File: src/rtl/cdb_arbiter_if.sv
// cdb_arbiter_if: CDB packet type and the FU-request / broadcast bundle
package cdb_pkg;
    typedef struct packed {
        logic [3:0]  dest_ROB_entry;
        logic [31:0] result;
        logic        branch_result;
        logic        load_step1;
    } CDB_packet_t;
endpackage

interface cdb_arbiter_if #(
    parameter int N_REQ = 4,
    parameter int IDX_W = $clog2(N_REQ)
);
    logic [N_REQ-1:0]                    req_valid;
    cdb_pkg::CDB_packet_t [N_REQ-1:0]    req_packet;
    logic [N_REQ-1:0]                    req_yumi;
    logic                                cdb_valid;
    cdb_pkg::CDB_packet_t                cdb_out;
    logic [IDX_W-1:0]                    cdb_src;

    modport master (
        output req_valid, req_packet,
        input  req_yumi, cdb_valid, cdb_out, cdb_src
    );

    modport slave (
        input  req_valid, req_packet,
        output req_yumi, cdb_valid, cdb_out, cdb_src
    );
endinterface

File: src/rtl/cdb_arbiter.sv
// cdb_arbiter: round-robin grant of FU results onto a registered common data bus
module cdb_arbiter #(
    parameter int N_REQ = 4,
    parameter int IDX_W = $clog2(N_REQ)
) (
    input  logic          clk,
    input  logic          reset,
    input  logic          flush,
    cdb_arbiter_if.slave  bus
);
    logic [IDX_W-1:0] prio_ptr;
    logic [IDX_W-1:0] win;
    logic             hit;

    function automatic logic [IDX_W-1:0] rr_idx(input logic [IDX_W-1:0] p, input int k);
        int j;
        j = int'(p) + k;
        return IDX_W'(j >= N_REQ ? j - N_REQ : j);
    endfunction

    // scan from prio_ptr downward in priority so the nearest valid requester overrides the rest
    always_comb begin
        win = '0;
        for (int k = N_REQ - 1; k >= 0; k--)
            if (bus.req_valid[rr_idx(prio_ptr, k)]) win = rr_idx(prio_ptr, k);
    end

    assign hit          = !reset && !flush && |bus.req_valid;
    assign bus.req_yumi = hit ? N_REQ'(1) << win : '0;

    // register the granted packet for broadcast and rotate priority past the winner
    always_ff @(posedge clk) begin
        if (reset) begin
            bus.cdb_valid <= 1'b0;
            bus.cdb_out   <= '0;
            bus.cdb_src   <= '0;
            prio_ptr      <= '0;
        end else begin
            bus.cdb_valid <= hit;
            if (hit) begin
                bus.cdb_out <= bus.req_packet[win];
                bus.cdb_src <= win;
                prio_ptr    <= (win == IDX_W'(N_REQ - 1)) ? '0 : win + 1'b1;
            end
        end
    end
endmodule

File: src/flat_wrapper.sv
// flat-port wrapper written by rule: the top's interface ports become plain ports
module cdb_arbiter_flat 
#(
    parameter int N_REQ = 4,
    parameter int IDX_W = $clog2(N_REQ)
)
  (clk, reset, flush, bus_req_valid, bus_req_packet, bus_req_yumi, bus_cdb_valid, bus_cdb_out, bus_cdb_src);
  cdb_arbiter_if #(.N_REQ(N_REQ), .IDX_W(IDX_W)) bus_i ();
  input  logic clk;
  input  logic reset;
  input  logic flush;
  input wire logic [$bits(bus_i.req_valid)-1:0] bus_req_valid;
  input wire logic [$bits(bus_i.req_packet)-1:0] bus_req_packet;
  output wire logic [$bits(bus_i.req_yumi)-1:0] bus_req_yumi;
  output wire logic [$bits(bus_i.cdb_valid)-1:0] bus_cdb_valid;
  output wire logic [$bits(bus_i.cdb_out)-1:0] bus_cdb_out;
  output wire logic [$bits(bus_i.cdb_src)-1:0] bus_cdb_src;
  assign bus_i.req_valid = bus_req_valid;
  assign bus_i.req_packet = bus_req_packet;
  assign bus_req_yumi = bus_i.req_yumi;
  assign bus_cdb_valid = bus_i.cdb_valid;
  assign bus_cdb_out = bus_i.cdb_out;
  assign bus_cdb_src = bus_i.cdb_src;
  cdb_arbiter #(.N_REQ(N_REQ), .IDX_W(IDX_W)) u_core (.clk(clk), .reset(reset), .flush(flush), .bus(bus_i));
endmodule
File: config.mk
export PLATFORM = asap7
export DESIGN_NAME = cdb_arbiter_flat
export DESIGN_NICKNAME = d
export VERILOG_FILES = /design/src/rtl/cdb_arbiter_if.sv /design/src/rtl/cdb_arbiter.sv /design/src/flat_wrapper.sv
export SDC_FILE = /design/constraint.sdc
export NUM_CORES = 1
export LEC_CHECK = 0
export BUFFER_PORTS_ARGS = -buffer_cell BUFx2_ASAP7_75t_R
export CAP_MARGIN = 20
export CORE_ASPECT_RATIO = 0.7
export CORE_MARGIN = 1
export CORE_UTILIZATION = 52
export CORNER = BC
export DETAILED_ROUTE_END_ITERATION = 10
export GPL_TIMING_DRIVEN = 0
export PLACE_DENSITY = 0.89
export SLEW_MARGIN = 20
export SYNTH_ARGS = -nofsm -noshare
export SYNTH_HDL_FRONTEND = slang
export SYNTH_SLANG_ARGS = --single-unit
File: constraint.sdc
# times in ps, capacitances in fF
create_clock -name clk -period 616 [get_ports clk]
set_input_delay 184.8 -clock clk [delete_from_list [all_inputs] [get_ports clk]]
set_output_delay 184.8 -clock clk [all_outputs]
set_load 5 [all_outputs]
---- After elaboration in Yosys (flattened, before gate mapping) ----
Cells that the tools add are included.
W data, S select, Z words.
word-level totals
  bits in writable memories ............... 0
  bits in latches ......................... 0
  logic and storage cells ................. 51
  ROM bits ................................ 0
  memories ................................ 0
  input port bits ......................... 159
  bits in registers ....................... 43
operators by class
  magnitude comparators ................... 9
  add/sub/neg operators ................... 8
  equality and inequality tests ........... 1
  reduce and logical (&&, ||, !) cells .... 5
  shifts and indexed selects .............. 1
  bitwise gates (word level) .............. 0
  div/mod/pow operators ................... 0
  multiply operators ...................... 0
  multiplexer cells ....................... 20
operator list
  kind                   count
  $bmux W38 S2           1
  $mux W38               1
  $mux W2                9
  $lt A2 B3 Y1 const B   5
  $ge A3 B3 Y1 const B   3
  $bmux W1 S2            4
  $sub A2 B1 Y2 const B  4
  $add A2 B2 Y3 const B  2
  $mux W1                4
  $mux W4                1
  $reduce_or A4 Y1       1
  $shl A1 B2 Y4 const A  1
  $add A2 B1 Y3 const B  1
  $ge A2 B3 Y1 const B   1
  $add A2 B1 Y2 const B  1
  $eq A2 B2 Y1 const B   1
  $logic_and A1 B1 Y1    2
  $logic_not A1 Y1       2

---- Depth between registers and ports, before layout ----
  depth in word-level cells ............... 11
  gate-level depth with buffers ........... 8
  depth with buffers taken out ............ 6

---- Worst setup path after synthesis ----
No wires, ideal clock.
  path kind ............................... input -> output
  start point ............................. input bus_req_valid[0]
  end point ............................... output bus_req_yumi[0]
  slack ................................... 118.3 ps
  arrival ................................. 312.9 ps
  stages on the path ...................... 6
  path through ............................ BUFx6f AO221x1 BUFx6f OA21x2 BUFx2 AND3x1
between the ends
  word-level cells in the longest chain between the ends .. 8
  elaborated cells between the ends (all ways) .. 16
  classes of those cells .................. shift: 1; mux: 13; reduce/logical: 2
ends and longest elaborated chain
  what                           RTL line            source
  start: declaration             flat_wrapper.sv:12  input wire logic [$bits(bus_i.req_valid)-1:0] bus_req_valid;
  $bmux W1 S2                    cdb_arbiter.sv:25   if (bus.req_valid[rr_idx(prio_ptr, k)]) win = rr_idx(prio_ptr, k);
  $mux W1 (not written as such)  cdb_arbiter.sv:25
  $mux W2 (4 in a row)           cdb_arbiter.sv:25
  $shl A1 B2 Y4                  cdb_arbiter.sv:29   assign bus.req_yumi = hit ? N_REQ'(1) << win : '0;
  $mux W4 (*)                    cdb_arbiter.sv:29
  end: declaration               flat_wrapper.sv:14  output wire logic [$bits(bus_i.req_yumi)-1:0] bus_req_yumi;
Mark *: on every way between the ends. The rest lies on a longest branch, timed or not. The select of a mux whose other input is x is not followed.

---- Worst setup path after layout ----
  start point ............................. input reset
  end point ............................... output bus_req_yumi[3]
between the ends
  word-level cells in the longest chain between the ends .. 4
ends and longest elaborated chain
  what                              RTL line            source
  start: declaration                flat_wrapper.sv:10  input logic reset;
  $logic_not A1 Y1                  cdb_arbiter.sv:28   assign hit = !reset && !flush && |bus.req_valid;
  $logic_and A1 B1 Y1 (2 in a row)  cdb_arbiter.sv:28
  $mux W4                           cdb_arbiter.sv:29
No other way between the ends.

==> impl_metrics.tcl <==
set metrics [dict create \
    cp-end-kind "output pin" \
    rows 30 \
    gp_congestion 0.5941 \
    cts.sinks 43 \
    whs_ps 43.38 \
    yosysSeqAreaShare_pct 24.84 \
    h-tree-depth 2 \
    regToRegSetupSlack_ps 399 \
    placed_area_um2 66.95 \
    worstRegToRegCells 7 \
    multi_input_area_um2 30.79 \
    clock_path_buffers 2 \
    finalCritPeriodShare_pct 86.06 \
    grt_pass1_wl_um 2440 \
    layout_common_cells "246 x BUFx2, 115 x OA211x2, 45 x INVx1" \
    worstSetupStartpointType "input pin" \
    worstPathMaxFanout 10 \
    root_buffer "BUFx4" \
    yosys.area_share.simple_pct 13.37 \
    synthDistinctLibCells 26 \
    fin_crit_ps 530.1 \
    die_w_um 13.78 \
    grt_setup_unrepaired "false" \
    synth-seq-cells 43 \
    insertion_delay_ps 41 \
    drive_gt1_share_pct 64.67 \
    num-nets-final 794 \
    p_leak_nw 40.74 \
    grt_max_degree 12 \
    slew_headroom_pct 83.48 \
    finalHoldViolCount 0 \
    synth-xor-area-share_pct 0 \
    grt_overflow 0 \
    start_util_pct 53.18 \
    seq_area_um2 12.54 \
    cp.required_ps 431 \
    setup_tns_ps 0 \
    numCtsBuffers 5 \
    clk_pin_slew_worst_paths_ps 18 \
    outcome "finished, final reports clean" \
    first_pass_iters 4 \
    post-place-cells 688 \
    area_growth_pct 33.80 \
    timing.fmax_mhz 1886 \
    ir_worst_vdd_mv 1.749 \
    synth_top_area_share_pct 26.57 \
    drv_cap 0 \
    nFillCells 546 \
    hold_end "u_core.bus.cdb_out[23]$_SDFFE_PP0P_" \
    hold_class "reg -> reg" \
    cts_resized 0 \
    yosys_warnings 1 \
    core_area_um2 94.92 \
    cts_tree "done" \
    synth-compound-area-share_pct 47.63 \
    final_cell_area_um2 67.53 \
    critPathKind "in -> out" \
    drcViolationCount 0 \
    insertedDiodeCount 0 \
    skew_ps 1.410 \
    routed_wl_um 1601 \
    final_max_slew_viol_count 0 \
    yosysTopAreaCell "OA211x2" \
    syn_avg_cell_area_um2 0.1185 \
    io_buffer_count 202 \
    synth_adder_area_share_pct 0 \
    num_vias 5421 \
    io_pins 204 \
    drtIter0Drc 147 \
    syn_inst 426 \
    grt_pass1_vias 5160 \
    vias_per_cell 7.811 \
    fin_ws_ps 85.85 \
    syn-num-nets 585 \
    synth_comb_area_leader "compound AO/OA/AOI/OAI gates" \
    final_cells 694 \
    track_usage_pct 13.60 \
    hold_buffers 0 \
    p_per_area_nw_per_um2 6199 \
    finalSetupViolCount 0 \
    dp_slack_ps 87.02 \
    arrival_ps 345 \
    timing.rr.end "u_core.bus.cdb_out[22]$_SDFFE_PP0P_" \
    hpwl_um 1283 \
    r2r_start "u_core.prio_ptr[1]$_SDFFE_PP0P_" \
    post_drt_wl_per_cell_um 2.307 \
    die_y_um 10.24 \
    dieArea_um2 141.1 \
    netlist_area_um2 50.48 \
    tightest_slew_ps 52.86 \
    post-cts-setup-buffers 0 \
    final_common_cell "BUFx2" \
    ys_top_cells_by_area "OA211x2 27%, DFFHQNx1 25%, BUFx2 6.2%" \
    worstHoldStart "u_core.bus.cdb_out[23]$_SDFFE_PP0P_" \
    antenna_left 0 \
    holdPathStages 2 \
]
-- metrics by stage --
| step | total power, mW | util [%] |
|---|---|---|
| detailed placement | 0.3658 | 70.54 |
| finish | 0.4186 | 71.15 |
| floorplan | 0.3091 | - |
| global route | 0.4292 | 71.15 |
| CTS | 0.4174 | 71.15 |
| global placement | 0.3625 | 70.54 |
-- cell families (layout without fill, tap and decap cells) --
family	count (synthesis)	count (layout)
flops	43	43
buf+inv	105	313
compound gates	205	205
simple gates	73	73
-- power breakdown --
part	total (mW)	switching (mW)	internal, mW
logic	0.228	0.113	0.115
clock network	0.0550	0.0333	0.0217
registers	0.135	0.00875	0.127
-- sequential cells by signal (all words and copies together) (netlist names) --
name                  cells
u_core.bus.cdb_out       38
u_core.bus.cdb_src        2
u_core.bus.cdb_valid      1
u_core.prio_ptr           2
-- routing by layer --
| layer | part of all wire (%) | wire length (um) | track usage, % |
|---|---|---|---|
| M2 | 34 | 543 | 30.58 |
| M3 | 42 | 672 | 24.37 |
| M4 | 18 | 287 | 6.906 |
| M5 | 5.7 | 91 | 4.720 |
| M6 | 0.31 | 5 | 0 |
| M7 | 0 | 0 | 0 |
-- cell type report --
| class | count | share of cell area (%) |
|---|---|---|
| timing repair buffer | 202 | 21.80 |
| multi-input combinational | 278 | 45.60 |
| tap | 60 | 2.591 |
| inverter | 47 | 3.087 |
| buffer | 58 | 7.491 |
| sequential | 43 | 18.57 |
| clock buffer | 6 | 0.8636 |
-- critical path: stages --
cell and delay (ps):
BUFx2 15, OR2x2 18, AO21x1 21, INVx1 28, BUFx2 31, AND4x1 25
BUFx2 20
-- synth_stat cells --
cell      instances
BUFx4f            5
BUFx6f            8
OR3x1            20
AO22x1            1
AND2x2           20
AND3x1            2
OR4x1            19
AO32x1           20
OA211x2         115
BUFx3             2
AOI21x1           1
INVx1            45
AO21x1           22
DFFHQNx1         43
NAND2x1           3
BUFx2            43
AO221x1          20
OR2x2             3
NAND2x2           1
AOI221x1          2
OA21x2            2
NOR2x1            3
AND4x1            2
INVx2             2
AO22x2            1
OAI21x1          21
-- how the worst max path moves through the flow --
stage	from	end	slack, ps
CTS	reset	bus_req_yumi[3]	87
detailed placement	reset	bus_req_yumi[3]	87
global placement	reset	bus_req_yumi[3]	87
floorplan	bus_req_valid[0]	bus_req_yumi[0]	118
global route	reset	bus_req_yumi[3]	80
finish	reset	bus_req_yumi[3]	86
(Power assumes the default switching activity.)
